$ cat config.mk
export PLATFORM = ihp-sg13g2
export DESIGN_NAME = param_updown_counter_flat
export DESIGN_NICKNAME = d
export VERILOG_FILES = /design/src/rtl/param_updown_counter_if.sv /design/src/rtl/param_updown_counter.sv /design/src/flat_wrapper.sv
export SDC_FILE = /design/constraint.sdc
export NUM_CORES = 1
export LEC_CHECK = 0
export BUFFER_PORTS_ARGS = -buffer_cell sg13g2_buf_2
export CAP_MARGIN = 20
export CORE_AREA = 18 18 81 84
export CTS_CLUSTER_SIZE = 5
export DETAILED_ROUTE_END_ITERATION = 8
export DIE_AREA = 0 0 99 102
export MAX_ROUTING_LAYER = Metal4
export SLEW_MARGIN = 20
export SYNTH_ARGS = -nofsm -noshare
export SYNTH_HDL_FRONTEND = slang
export SYNTH_SLANG_ARGS = --single-unit
export TNS_END_PERCENT = 100
$ cat constraint.sdc
create_clock -name clock -period 1.4 [get_ports clock]
set_input_delay 0.14 -clock clock [delete_from_list [all_inputs] [get_ports clock]]
set_output_delay 0.14 -clock clock [all_outputs]
set_load 0.02 [all_outputs]
$ cat src/rtl/param_updown_counter_if.sv
// Control/data bundle for param_updown_counter: the master drives count controls
// and load data, the slave (counter) returns the count, pulses and wrap total.
interface param_updown_counter_if #(
  parameter int WIDTH  = 4,
  parameter int WRAP_W = 8
);
  logic              enable;
  logic              load;
  logic              mode;
  logic              sat_mode;
  logic [WIDTH-1:0]  data_in;
  logic [WIDTH-1:0]  data_out;
  logic              carry_out;
  logic              borrow_out;
  logic              at_max;
  logic              at_min;
  logic              load_err;
  logic [WRAP_W-1:0] wrap_count;

  modport master (
    output enable, load, mode, sat_mode, data_in,
    input  data_out, carry_out, borrow_out, at_max, at_min, load_err, wrap_count
  );

  modport slave (
    input  enable, load, mode, sat_mode, data_in,
    output data_out, carry_out, borrow_out, at_max, at_min, load_err, wrap_count
  );
endinterface

$ cat src/rtl/param_updown_counter.sv
// Modulo-MODULUS up/down counter with enable, saturate/wrap mode, registered
// carry/borrow pulses, load range checking and a saturating wrap event counter.
module param_updown_counter #(
  parameter int WIDTH   = 4,
  parameter int MODULUS = 12,
  parameter int WRAP_W  = 8
) (
  input  logic                  clock,
  input  logic                  reset,
  param_updown_counter_if.slave bus
);

  if (MODULUS < 2 || longint'(MODULUS) > (longint'(1) << WIDTH)) begin : g_bad_modulus
    $error("param_updown_counter: MODULUS %0d outside 2..2**WIDTH", MODULUS);
  end

  // Range constants at WIDTH+1 bits so MODULUS == 2**WIDTH is representable.
  localparam logic [WIDTH:0]   MOD_EXT = (WIDTH+1)'(MODULUS);
  localparam logic [WIDTH:0]   MAX_EXT = MOD_EXT - (WIDTH+1)'(1);
  localparam logic [WIDTH-1:0] MAX_VAL = MAX_EXT[WIDTH-1:0];

  logic [WIDTH-1:0]  r_count;
  logic              r_carry;
  logic              r_borrow;
  logic              r_load_err;
  logic [WRAP_W-1:0] r_wrap;

  logic [WIDTH:0]    w_cnt_ext;
  logic [WIDTH:0]    w_inc;
  logic [WIDTH-1:0]  w_next;
  logic              w_carry;
  logic              w_borrow;
  logic              w_load_err;

  assign w_cnt_ext = {1'b0, r_count};
  assign w_inc     = w_cnt_ext + (WIDTH+1)'(1);

  // Load wins over counting regardless of enable; pulses only come from counting.
  always_comb begin
    w_next     = r_count;
    w_carry    = 1'b0;
    w_borrow   = 1'b0;
    w_load_err = 1'b0;
    if (bus.load) begin
      if ({1'b0, bus.data_in} < MOD_EXT) begin
        w_next = bus.data_in;
      end else begin
        w_next     = MAX_VAL;
        w_load_err = 1'b1;
      end
    end else if (bus.enable) begin
      if (bus.mode) begin
        if (w_cnt_ext < MAX_EXT) begin
          w_next = w_inc[WIDTH-1:0];
        end else if (!bus.sat_mode) begin
          w_next  = '0;
          w_carry = 1'b1;
        end
      end else begin
        if (r_count != '0) begin
          w_next = r_count - WIDTH'(1);
        end else if (!bus.sat_mode) begin
          w_next   = MAX_VAL;
          w_borrow = 1'b1;
        end
      end
    end
  end

  always_ff @(posedge clock or negedge reset) begin
    if (!reset) begin
      r_count    <= '0;
      r_carry    <= 1'b0;
      r_borrow   <= 1'b0;
      r_load_err <= 1'b0;
      r_wrap     <= '0;
    end else begin
      r_count    <= w_next;
      r_carry    <= w_carry;
      r_borrow   <= w_borrow;
      r_load_err <= w_load_err;
      if ((w_carry || w_borrow) && (r_wrap != '1)) begin
        r_wrap <= r_wrap + WRAP_W'(1);
      end
    end
  end

  assign bus.data_out   = r_count;
  assign bus.carry_out  = r_carry;
  assign bus.borrow_out = r_borrow;
  assign bus.load_err   = r_load_err;
  assign bus.wrap_count = r_wrap;
  assign bus.at_max     = (r_count == MAX_VAL);
  assign bus.at_min     = (r_count == '0);

endmodule

$ cat src/flat_wrapper.sv
// flat-port wrapper written by rule: the top's interface ports become plain ports
module param_updown_counter_flat 
#(
  parameter int WIDTH   = 4,
  parameter int MODULUS = 12,
  parameter int WRAP_W  = 8
)
  (clock, reset, bus_enable, bus_load, bus_mode, bus_sat_mode, bus_data_in, bus_data_out, bus_carry_out, bus_borrow_out, bus_at_max, bus_at_min, bus_load_err, bus_wrap_count);
  param_updown_counter_if #(.WIDTH(WIDTH), .WRAP_W(WRAP_W)) bus_i ();
  input  logic clock;
  input  logic reset;
  input wire logic [$bits(bus_i.enable)-1:0] bus_enable;
  input wire logic [$bits(bus_i.load)-1:0] bus_load;
  input wire logic [$bits(bus_i.mode)-1:0] bus_mode;
  input wire logic [$bits(bus_i.sat_mode)-1:0] bus_sat_mode;
  input wire logic [$bits(bus_i.data_in)-1:0] bus_data_in;
  output wire logic [$bits(bus_i.data_out)-1:0] bus_data_out;
  output wire logic [$bits(bus_i.carry_out)-1:0] bus_carry_out;
  output wire logic [$bits(bus_i.borrow_out)-1:0] bus_borrow_out;
  output wire logic [$bits(bus_i.at_max)-1:0] bus_at_max;
  output wire logic [$bits(bus_i.at_min)-1:0] bus_at_min;
  output wire logic [$bits(bus_i.load_err)-1:0] bus_load_err;
  output wire logic [$bits(bus_i.wrap_count)-1:0] bus_wrap_count;
  assign bus_i.enable = bus_enable;
  assign bus_i.load = bus_load;
  assign bus_i.mode = bus_mode;
  assign bus_i.sat_mode = bus_sat_mode;
  assign bus_i.data_in = bus_data_in;
  assign bus_data_out = bus_i.data_out;
  assign bus_carry_out = bus_i.carry_out;
  assign bus_borrow_out = bus_i.borrow_out;
  assign bus_at_max = bus_i.at_max;
  assign bus_at_min = bus_i.at_min;
  assign bus_load_err = bus_i.load_err;
  assign bus_wrap_count = bus_i.wrap_count;
  param_updown_counter #(.WIDTH(WIDTH), .MODULUS(MODULUS), .WRAP_W(WRAP_W)) u_core (.clock(clock), .reset(reset), .bus(bus_i));
endmodule
Yosys cells after proc, flatten, opt, wreduce, memory -nomap -nowiden. Index checks and enable logic that the tools add are counted.

Eq/ne operators: 4. $add $sub $neg: 3. Magnitude comparators: 2. Multiplexer cells: 19. Reductions and logical operators: 6.

Operators with widths (number): 4-bit 2-to-1 mux (8); 1-bit 2-to-1 mux (11); 8-bit by 1-bit adder with 8-bit output, second input constant (1); 4-bit less-than comparator, second input constant (2); 4-bit by 3-bit inequality test with 1-bit output, second input constant (2); 8-bit inequality test, second input constant (1); 4-bit by 1-bit adder with 4-bit output, second input constant (1); 4-bit == test, second input constant (1); 4-bit logical NOT (1); 4-bit nonzero test (1); 4-bit by 1-bit subtractor with 4-bit output, second input constant (1); 3-bit AND reduction (1); 2-bit nonzero test (1); 1-bit logical AND (1); 1-bit logical OR (1).

Output and inout port bits: 17. Logic and storage cells: 39. Input port bits: 10. Bits in registers: 15.

Longest topological paths before layout. Gate-level depths: netlist (run 1).

Depth after elaboration: 7. Gate-level depth with buffers: 6. Mapped depth without buffers: 5.

Least setup slack after synthesis (run 1). Ideal clock, no wire load.

Path kind: reg2reg. From: reg u_core.r_count[1] (netlist: u_core.bus.data_out[1]). To: reg u_core.r_count[1] (netlist: u_core.bus.data_out[1]). Library setup time: 128 ps. Path slack: 15 ps. Stages on the path, launching flop included: 6. Arrival: 1257 ps. Buffers on the path: 0. Period minus slack after synthesis: 1385 ps. Data required time: 1272 ps. Cell sequence: dfrbpq_1 nor4_2 a22oi_1 o21ai_1 mux2_1 o21ai_1.

Word-level cells in the longest chain between the ends: 5. Elaborated cells on any way between the ends: 12. Classes of those cells: 2 x add/sub; 1 x order compare; 2 x eq/ne; 5 x mux; 2 x reduce/logical.

Ends and longest elaborated chain: start, declared (line param_updown_counter.sv:22) `logic [WIDTH-1:0] r_count;`; start signal, assigned (line param_updown_counter.sv:78) `r_count <= w_next;`; 4-bit by 1-bit subtractor with 4-bit output (tied with other cells) (line param_updown_counter.sv:61) `w_next = r_count - WIDTH'(1);`; 4-bit 2-to-1 mux, on equally long branches (line param_updown_counter.sv:60, param_updown_counter.sv:53); 4-bit 2-to-1 mux (line param_updown_counter.sv:52) `if (bus.mode) begin`; 4-bit 2-to-1 mux (line param_updown_counter.sv:51) `end else if (bus.enable) begin`; 4-bit 2-to-1 mux (line param_updown_counter.sv:44) `if (bus.load) begin`.

Parallel ways exist; a longest one is shown, timed or not. The select of a mux whose other input is x is not followed. A chain may end at the register's enable or synchronous reset.

Worst setup path in the final report (run 1).
From: reg u_core.r_count[2] (netlist: u_core.bus.data_out[2]). To: reg u_core.r_count[1] (netlist: u_core.bus.data_out[1]).

Word-level cells in the longest chain between the ends: 5. Elaborated cells on any way between the ends: 10. Classes of those cells: 1 x order compare; 2 x eq/ne; 5 x mux; 2 x reduce/logical.

Ends and longest elaborated chain (line): 4-bit less-than comparator / 4-bit nonzero test (equally long branches) (param_updown_counter.sv:53, param_updown_counter.sv:60); 4-bit 2-to-1 mux, on equally long branches (param_updown_counter.sv:53, param_updown_counter.sv:60); 4-bit 2-to-1 mux (param_updown_counter.sv:52); 4-bit 2-to-1 mux (param_updown_counter.sv:51); 4-bit 2-to-1 mux (param_updown_counter.sv:44).

Parallel ways exist; a longest one is shown, timed or not. The select of a mux whose other input is x is not followed.

==> results.tsv, run 1 <==
stage	metric	value	unit
synth	synth.net_count	110	
floorplanning	die_y	102	µm
global_route	grt_pass1_vias	860	
routing	num_vias	839	
critical_path	path_class	register to register	
global_route	grt_overflow	0	
timing	rsz0062_at_grt	no	
worst_hold_path	hold_depth	2	
clock_tree	path_clk_slew	0.05	ns
power	power_leakage	136	nW
timing	drv_fanout	0	
global_route	grt_max_degree	9	
layout	nFillCells	254	
synth	avgSynthCellArea	15.8	µm²
floorplanning	fp.dieArea	10100	µm²
global_route	grt_antenna_before_repair	0	
clock_tree	cts_tree	done	
critical_path	timing.rr.end	u_core.bus.data_out[1]	
power	peakVddDrop	7.65	mV
place	dp_slack	0.108	ns
place	hpwl	2480	µm
timing	setup_ws	0.148	ns
synth	yosysTopAreaCell	dfrbpq_1	
routing	viasPerCell	6.08	
timing	post-route-min-period	1.25	ns
critical_path	timing.rr.start	u_core.bus.data_out[2]	
critical_path	critPathLaunchType	register	
clock_tree	cts.sinks	15	
routing	drt-wirelength-per-cell	23.3	µm
timing	worst_slew_pin_slew	0.212	ns
layout	fin_cells	138	
timing	maxSlewHeadroom	91.5	%
synth	synth_top_area_share	46.6	%
synth	yosysWarnings	1	
clock_tree	cts-resized-gates	0	
synth	ys_seq_area_share	46.6	%
clock_tree	clk_path_buf_depth	2	
clock_tree	cts-root-buf	buf_2	
synth	synth_cell_type_count	25	
routing	drt_iter0_markers	50	
layout	drive_gt1_share	24.6	%
routing	metal2_length	1800	µm
place	place.gp.congestion	0.607	
timing	post-route-period-util	89.4	%
routing	drt-total-wl	3210	µm
floorplanning	ioPinCount	27	
routing	drtAntennaViolNets	0	
synth	syn_inst	100	
timing	hold_viol	0	
routing	dr_wl_metal4	144	µm
timing	finClkSkew	0.00443	ns
flow_run	drv_cap	0	
routing	dr_wl_metal3	1270	µm
critical_path	required	1.44	ns
critical_path	crit_fanout	8	
floorplanning	nWellTaps	0	
outcome	outcome	finished, final reports clean	
critical_path	regToRegSetupSlack	0.15	ns
critical_path	r2r_cells	6	
place	port_buffers	26	
global_route	grt_pass1_wl	5230	µm
clock_tree	clk_latency	0.18	ns
floorplanning	fp.dieW	99	µm
global_route	grt_usage	6.49	%
floorplanning	initial_core_util	39.3	%
place	place_inst	129	
layout	post-route-util	47.6	%
worst_hold_path	hp-class	input pin to register	
critical_path	crit_path_end_kind	register	
worst_hold_path	holdCritStartpoint	bus_enable	
synth	syn-cell-area	1580	µm²
synth	synth_area_leaders	dfrbpq_1 47%, a21oi_1 5.2%, o21ai_1 5.2%	
floorplanning	core-area	4010	µm²
floorplanning	placementRows	17	
routing	drc	0	
clock_tree	cts_buffers	5	
layout	layout.nets	149	
timing	fmax	0.799	GHz
layout	areaGrowthSynthToFinish	20.9	%
worst_hold_path	holdPathEnd	u_core.bus.carry_out	
critical_path	crit_arrival	1.29	ns
power	p_per_area	559	nW/µm²
timing	finalSetupTns	0	ns
layout	antenna_cells	0	
clock_tree	htree_levels	2	
timing	setup-violations-final	0	
routing	drtPass1Iterations	4	
synth	ys_seq_elements	15	
timing	slew_violations	0	
## cell type report
class | count | area [µm²] | area share, %
Inverter | 5 | 27.2 | 1.43
Sequential cell | 15 | 735 | 38.5
Timing Repair Buffer | 36 | 310 | 16.3
Clock inverter | 1 | 5.44 | 0.285
Multi-Input combinational cell | 76 | 784 | 41.1
Clock buffer | 5 | 45.4 | 2.38
## repair_timing
action,4_1_cts,5_1_grt
endpoints found under the setup margin,0,1
setup buffers,0,3
hold buffers,0,0
endpoints found under the hold margin,0,0
## cells in the final DEF, fill, tap and decap left out, drive strengths merged
cell type	instances
xnor2	1
buf	41
and4	3
nand2	4
a22oi	6
a21oi	9
inv	6
a221oi	2
nand2b	3
and2	6
nor4	1
mux2	2
and3	3
nor2b	5
a21o	3
xor2	3
dfrbpq	15
nand4	1
nor2	11
nand3	1
o21ai	9
or2	1
nor3	2
## through the flow
stage          hold slack (ns)  area (µm²)  total power, W
3_5_place_dp             0.292        1830        0.000904
5_1_grt                  0.131        1910         0.00112
3_3_place_gp             0.287        1830        0.000900
4_1_cts                  0.136        1880         0.00107
6_report                 0.143        1910         0.00107
2_1_floorplan            0.234        1580        0.000813
## layer usage
layer / vias to the layer above / GRT usage [%] / part of all wire (%)
Metal1: 444 / - / -
Metal2: 373 / 12.4 / 56
Metal3: 22 / 6.95 / 40
Metal4: 0 / 0 / 4.5
Metal5: - / - / 0
## logic make-up (layout without fill, tap and decap cells)
kind of cell / Yosys count / count (layout) / share of synthesized area [%]
compound gates: 29 / 29 / 18.7
xor+xnor: 4 / 4 / 3.68
buf+inv: 9 / 47 / 3.68
flops: 15 / 15 / 46.6
mux: 2 / 2 / 2.30
simple gates: 41 / 41 / 25.0
## Yosys cell counts
cell,n
nor3_1,1
o21ai_1,9
xor2_1,3
a21oi_1,9
buf_2,1
or2_1,1
nand2b_1,3
and3_1,3
and4_1,3
buf_1,3
nor3_2,1
mux2_1,2
a21o_1,3
nor4_2,1
xnor2_1,1
nand3_1,1
a22oi_1,6
a221oi_1,2
and2_1,6
nor2_1,11
nor2b_1,5
dfrbpq_1,15
nand2_1,4
nand4_1,1
inv_1,5
## sequential cells by signal, indices dropped and copies added, names as in the netlist
register               cells
u_core.bus.load_err        1
u_core.bus.wrap_count      8
u_core.bus.data_out        4
u_core.bus.carry_out       1
u_core.bus.borrow_out      1
## critical path: stages, from the launching register on
cell      delay, ns
dfrbpq_1       0.25
nor4_2         0.18
a22oi_1        0.16
o21ai_1        0.12
buf_2          0.13
mux2_1         0.18
o21ai_1        0.10
## report_power, final
part,internal (W),switching [W]
logic,0.0000950,0.000130
clock network,0.0000726,0.0000905
registers,0.000636,0.0000406
## how the worst max path moves through the flow
stage,start,to
6_report,u_core.bus.data_out[2],u_core.bus.data_out[1]
5_1_grt,u_core.bus.data_out[2],u_core.bus.data_out[1]
4_1_cts,u_core.bus.data_out[0],u_core.bus.data_out[1]
3_5_place_dp,u_core.bus.data_out[0],u_core.bus.data_out[1]
3_3_place_gp,u_core.bus.data_out[0],u_core.bus.data_out[1]
2_1_floorplan,u_core.bus.data_out[1],u_core.bus.data_out[1]
Note: power is estimated with default switching activity, not from simulation.
==> inputs of run 2 (changes only) <==
--- a/config.mk
+++ b/config.mk
@@ -6,12 +6,13 @@
 export NUM_CORES = 1
 export LEC_CHECK = 0
 export BUFFER_PORTS_ARGS = -buffer_cell sg13g2_buf_2
-export CAP_MARGIN = 20
+export CAP_MARGIN = 25
 export CORE_AREA = 18 18 81 84
 export CTS_CLUSTER_SIZE = 5
 export DETAILED_ROUTE_END_ITERATION = 8
 export DIE_AREA = 0 0 99 102
 export MAX_ROUTING_LAYER = Metal4
+export RECOVER_POWER = 50
 export SLEW_MARGIN = 20
 export SYNTH_ARGS = -nofsm -noshare
 export SYNTH_HDL_FRONTEND = slang
==> run 2 against run 1 <==
  * Register-to-register slack barely moved
  * Clock power barely moved
  * Wire length fell by 0.25%
  * Worst hold slack improved by 0.00087 ns
  * Core utilization fell by 0.41 points
  * Via count fell by 1.2%
  * Die area did not move
  * First-iteration DRC count rose by 68%
  * Non-clock buffer count did not move
  * Global-route usage did not move
  * Sequential power barely moved
  * Largest power group unchanged
==> results.tsv, run 2 (synthesis gave the netlist of run 1 again) <==
stage	metric	value	unit	change
critical_path	timing.rr.end	u_core.bus.data_out[1]		
worst_hold_path	holdPathEnd	u_core.bus.carry_out		
place	dp_slack	0.108	ns	unchanged
global_route	grt_overflow	0		unchanged
routing	drt_iter0_markers	84		+68%
timing	rsz0062_at_grt	no		
layout	layout_commonest_cell	buf_2		
layout	layout.nets	149		unchanged
routing	drtAntennaViolNets	0		unchanged
critical_path	regToRegSetupSlack	0.14	ns	about the same
power	p_per_area	563	nW/µm²	+0.77%
outcome	outcome	finished, final reports clean		
routing	viasPerCell	6.01		-1.2%
place	port_buffers	26		unchanged
layout	multi_input_area	784	µm²	unchanged
critical_path	r2r_cells	6		unchanged
timing	post-route-period-util	89.8	%	+0.36 points
power	peakVddDrop	8.26	mV	+8.0%
critical_path	crit_path_end_kind	register		
place	hpwl	2480	µm	unchanged
clock_tree	cts.sinks	15		unchanged
routing	num_vias	829		-1.2%
timing	post-route-min-period	1.26	ns	+0.00499 ns
timing	maxSlewHeadroom	91.5	%	about the same
critical_path	critPathLaunchType	register		
clock_tree	cts_tree	done		
layout	antenna_cells	0		unchanged
global_route	grt_pass1_vias	860		unchanged
layout	layout_common_cells	23 x buf_2, 18 x buf_1, 15 x dfrbpq_1		
timing	hold_viol	0		unchanged
floorplanning	ioPinCount	27		unchanged
timing	setup-violations-final	0		unchanged
floorplanning	fp.dieW	99	µm	unchanged
floorplanning	nWellTaps	0		unchanged
layout	post-route-util	47.1	%	-0.41 points
clock_tree	cts-root-buf	buf_2		
timing	worst_slew_pin_slew	0.214	ns	+0.00203 ns
routing	drt-wirelength-per-cell	23.2	µm	-0.25%
layout	fin_area	1890	µm²	-0.86%
floorplanning	core-area	4010	µm²	unchanged
routing	dr_wl_metal3	1240	µm	-2.2%
clock_tree	cts_buffers	5		unchanged
timing	slew_violations	0		unchanged
critical_path	crit_arrival	1.30	ns	about the same
layout	largest_reg_flops	8		unchanged
floorplanning	fp.dieArea	10100	µm²	unchanged
clock_tree	path_clk_slew	0.05	ns	about the same
flow_run	drv_cap	0		unchanged
layout	layout.area.seq	735	µm²	unchanged
power	finalPower	0.00106	W	about the same
worst_hold_path	hp-class	input pin to register		
layout	drive_gt1_share	18.1	%	-6.5 points
global_route	grt_pass1_wl	5230	µm	unchanged
clock_tree	htree_levels	2		unchanged
layout	areaGrowthSynthToFinish	19.9	%	
routing	metal2_length	1830	µm	+1.5%
layout	nFillCells	256		+0.79%
global_route	grt_max_degree	9		unchanged
routing	dr_wl_metal4	136	µm	-5.6%
place	place_area	1830	µm²	unchanged
critical_path	timing.rr.start	u_core.bus.data_out[2]		
floorplanning	die_y	102	µm	unchanged
floorplanning	placementRows	17		unchanged
critical_path	crit_fanout	8		unchanged
worst_hold_path	hold_depth	2		unchanged
routing	drc	0		unchanged
clock_tree	clk_latency	0.18	ns	about the same
routing	drt-total-wl	3200	µm	-0.25%
place	place.gp.congestion	0.607		unchanged
timing	drv_fanout	0		unchanged
critical_path	path_class	register to register		
power	power_leakage	137	nW	+0.34%
global_route	grt_antenna_before_repair	0		unchanged
timing	finClkSkew	0.00446	ns	+0.0000324 ns
global_route	grt_usage	6.49	%	unchanged
critical_path	required	1.44	ns	about the same
timing	setup_ws	0.143	ns	-0.00499 ns
timing	fmax	0.795	GHz	-0.40%
worst_hold_path	holdCritStartpoint	bus_enable		
routing	drtPass1Iterations	6		+2
timing	finalSetupTns	0	ns	unchanged
floorplanning	initial_core_util	39.3	%	unchanged
clock_tree	clk_path_buf_depth	2		unchanged
==> run 2: changes by cell type in the layout (fill, tap and decap cells not counted) <==
cell   previous run  this run
buf_2            32        23
buf_1             9        18
==> run 2: cell type report <==
class,instances,share of cell area [%]
sequential,15,38.9
multi-input combinational,76,41.5
timing repair buffer,36,15.5
clock buffer,5,2.40
clock inverter,1,0.288
inverter,5,1.44
==> run 2: how the worst max path moves through the flow <==
stage,slack [ns],cells past startpoint,startpoint,to
6_report,0.14,6,u_core.bus.data_out[2],u_core.bus.data_out[1]
3_3_place_gp,0.16,5,u_core.bus.data_out[0],u_core.bus.data_out[1]
4_1_cts,0.08,5,u_core.bus.data_out[0],u_core.bus.data_out[1]
2_1_floorplan,0.02,5,u_core.bus.data_out[1],u_core.bus.data_out[1]
5_1_grt,0.06,6,u_core.bus.data_out[2],u_core.bus.data_out[1]
3_5_place_dp,0.11,5,u_core.bus.data_out[0],u_core.bus.data_out[1]
==> run 2: stage by stage <==
stage                     instances  hold WS [ns]
after global placement          129         0.287
after global routing            138         0.131
after detailed placement        129         0.292
final                           138         0.144
after CTS                       135         0.136
after floorplan                 100         0.234
==> run 2: power by group <==
part / internal [W] / total, W / switching, W
Combinational: 0.0000939 / 0.000224 / 0.000130
Clock: 0.0000726 / 0.000163 / 0.0000907
Sequential: 0.000636 / 0.000677 / 0.0000406
==> run 2: worst max-delay path, stage by stage (launching register included) <==
cell and delay (ns):
dfrbpq_1 0.25, nor4_2 0.18, a22oi_1 0.16, o21ai_1 0.12
buf_2 0.13, mux2_1 0.18, o21ai_1 0.10
==> run 2: what timing repair did <==
item	CTS	global route
resized for setup	0	0
hold buffers	0	0
endpoints found under the setup margin	0	1
setup buffers	0	3
==> run 2: per-layer routing <==
layer,vias up,track usage (%),part of all wire (%)
Metal3,20,6.95,39
Metal4,0,0,4.2
Metal5,-,-,0
Metal1,444,-,-
Metal2,365,12.4,57
==> inputs of run 3 (changes only) <==
--- a/config.mk
+++ b/config.mk
@@ -8,6 +8,7 @@
 export BUFFER_PORTS_ARGS = -buffer_cell sg13g2_buf_2
 export CAP_MARGIN = 25
 export CORE_AREA = 18 18 81 84
+export CTS_BUF_LIST = sg13g2_buf_8
 export CTS_CLUSTER_SIZE = 5
 export DETAILED_ROUTE_END_ITERATION = 8
 export DIE_AREA = 0 0 99 102
==> run 3 against run 2 <==
  * Die area unchanged
  * Highest routed layer unchanged
  * Combinational power is essentially flat
  * Critical path type unchanged
  * Final area rose by 3.8%
  * Register-to-register slack about the same
  * Global-route usage barely moved
  * First-iteration DRC count shrank 2.4%
  * Clock skew down 0.0040 ns
  * Cell count did not move
  * Largest cell class unchanged
  * Clock-buffer cell count is the same
  * Total power is 21% higher
  * Clock power is 130% higher
==> results.tsv, run 3 (synthesis gave the netlist of run 1 again) <==
stage	metric	value	unit	change
layout	fin_area	1960	µm²	+3.8%
layout	largest_reg_flops	8		unchanged
global_route	grt_antenna_before_repair	0		unchanged
routing	drt_iter0_markers	82		-2.4%
place	place.gp.congestion	0.607		unchanged
worst_hold_path	hp-class	input pin to register		
critical_path	crit_arrival	1.24	ns	-0.06 ns
critical_path	crit_chain	nor4_2 -> a22oi_1 -> o21ai_1 -> buf_2 -> mux2_1 -> o21ai_1		
critical_path	max_stage_delay	0.22	ns	-0.03 ns
layout	nFillCells	247		-3.5%
floorplanning	die_y	102	µm	unchanged
place	hpwl	2480	µm	unchanged
clock_tree	cts-resized-gates	0		unchanged
routing	drt-total-wl	3180	µm	-0.84%
clock_tree	clk_latency	0.13	ns	-0.05 ns
critical_path	critPathSlowestCell	dfrbpq_1		
critical_path	required	1.40	ns	-0.04 ns
outcome	outcome	finished, final reports clean		
power	power_leakage	135	nW	-1.0%
floorplanning	placementRows	17		unchanged
clock_tree	htree_levels	2		unchanged
clock_tree	cts_buffers	5		unchanged
clock_tree	cts_tree	done		
worst_hold_path	hold_depth	2		unchanged
critical_path	crit_fanout	6		-2
flow_run	drv_cap	0		unchanged
routing	drtPass1Iterations	4		-2
clock_tree	clk_path_buf_depth	2		unchanged
routing	drt-wirelength-per-cell	23.0	µm	-0.84%
floorplanning	fp.dieW	99	µm	unchanged
critical_path	critical_path_buf_inv_count	1		unchanged
clock_tree	ctsHoldBuffers	0		unchanged
timing	worst_slew_pin_slew	0.211	ns	-0.00284 ns
timing	hold_viol	0		unchanged
place	dp_slack	0.108	ns	unchanged
timing	setup-violations-final	0		unchanged
clock_tree	cts-root-buf	buf_8		
floorplanning	core-area	4010	µm²	unchanged
timing	slew_violations	0		unchanged
floorplanning	nWellTaps	0		unchanged
critical_path	crit_top_cell	o21ai_1		
timing	maxSlewHeadroom	91.6	%	+0.11 points
timing	setup_ws	0.156	ns	+0.0129 ns
routing	num_vias	831		+0.24%
global_route	grt_max_degree	9		unchanged
place	port_buffers	26		unchanged
timing	rsz0062_at_grt	no		
global_route	grt_overflow	0		unchanged
clock_tree	cts.sinks	15		unchanged
global_route	grt_pass1_vias	854		-0.70%
critical_path	crit_cells	6		unchanged
routing	drtAntennaViolNets	0		unchanged
floorplanning	initial_core_util	39.3	%	unchanged
critical_path	critPathLaunchType	register		
timing	drv_fanout	0		unchanged
routing	drc	0		unchanged
layout	layout.nets	149		unchanged
timing	post-route-period-util	88.9	%	-0.92 points
critical_path	r2r_cells	6		unchanged
timing	fmax	0.804	GHz	+1.0%
global_route	grt_pass1_wl	5220	µm	-0.13%
global_route	grt_usage	6.45	%	-0.043 points
clock_tree	post-cts-setup-buffers	0		unchanged
critical_path	path_class	register to register		
floorplanning	ioPinCount	27		unchanged
routing	viasPerCell	6.02		+0.24%
critical_path	crit_family	compound AO/OA/AOI/OAI gates		
timing	holdWs	0.192	ns	+0.0473 ns
layout	drive_gt1_share	18.1	%	unchanged
timing	finalSetupTns	0	ns	unchanged
clock_tree	path_clk_slew	0.02	ns	-0.03 ns
timing	post-route-min-period	1.24	ns	-0.0129 ns
power	p_per_area	654	nW/µm²	+16%
place	place_area	1830	µm²	unchanged
critical_path	crit_path_end_kind	register		
timing	finClkSkew	0.000505	ns	-0.00396 ns
floorplanning	fp.dieArea	10100	µm²	unchanged
layout	antenna_cells	0		unchanged
layout	layout_common_cells	18 x buf_2, 18 x buf_1, 15 x dfrbpq_1		
power	peakVddDrop	3.50	mV	-58%
layout	areaGrowthSynthToFinish	24.5	%	
-- run 3: final cells by class --
class	count	area (µm²)	area share [%]
flip-flops and latches	15	735	37.4
clock inverters	1	5.44	0.277
clock buffers	5	118	6.01
inverters	5	27.2	1.39
multi-input cells	76	784	39.9
repair buffers	36	294	15.0
-- run 3: worst paths after layout --
path | startpoint | end | slack [ns]
setup / recovery | u_core.bus.data_out[0] | u_core.bus.data_out[1] | 0.16
hold / removal | bus_enable | u_core.bus.carry_out | 0.19
setup reg to reg | u_core.bus.data_out[0] | u_core.bus.data_out[1] | 0.16
hold reg to reg | u_core.bus.wrap_count[3] | u_core.bus.wrap_count[3] | 0.29
max in group asynchronous | reset | u_core.bus.data_out[3] | 0.79
min in group asynchronous | reset | u_core.bus.wrap_count[7] | 0.35
-- run 3: through the flow --
step	total power [W]	util [%]	instances
2_1_floorplan	0.000813	-	100
3_3_place_gp	0.000900	45.7	129
3_5_place_dp	0.000904	45.7	129
4_1_cts	0.00129	48.8	135
5_1_grt	0.00134	49.0	138
6_report	0.00128	49.0	138
-- run 3: per-layer routing --
layer | vias up | track usage (%) | wire (µm) | part of all wire (%)
Metal3 | 20 | 6.95 | 1230 | 39
Metal1 | 446 | - | - | -
Metal5 | - | - | 0 | 0
Metal2 | 365 | 12.3 | 1820 | 57
Metal4 | 0 | 0 | 122 | 3.8
-- run 3: power breakdown --
| part | internal, W | switching (W) |
|---|---|---|
| logic | 0.0000939 | 0.000130 |
| registers | 0.000640 | 0.0000401 |
| clock network | 0.000264 | 0.000115 |
| total | 0.000998 | 0.000286 |
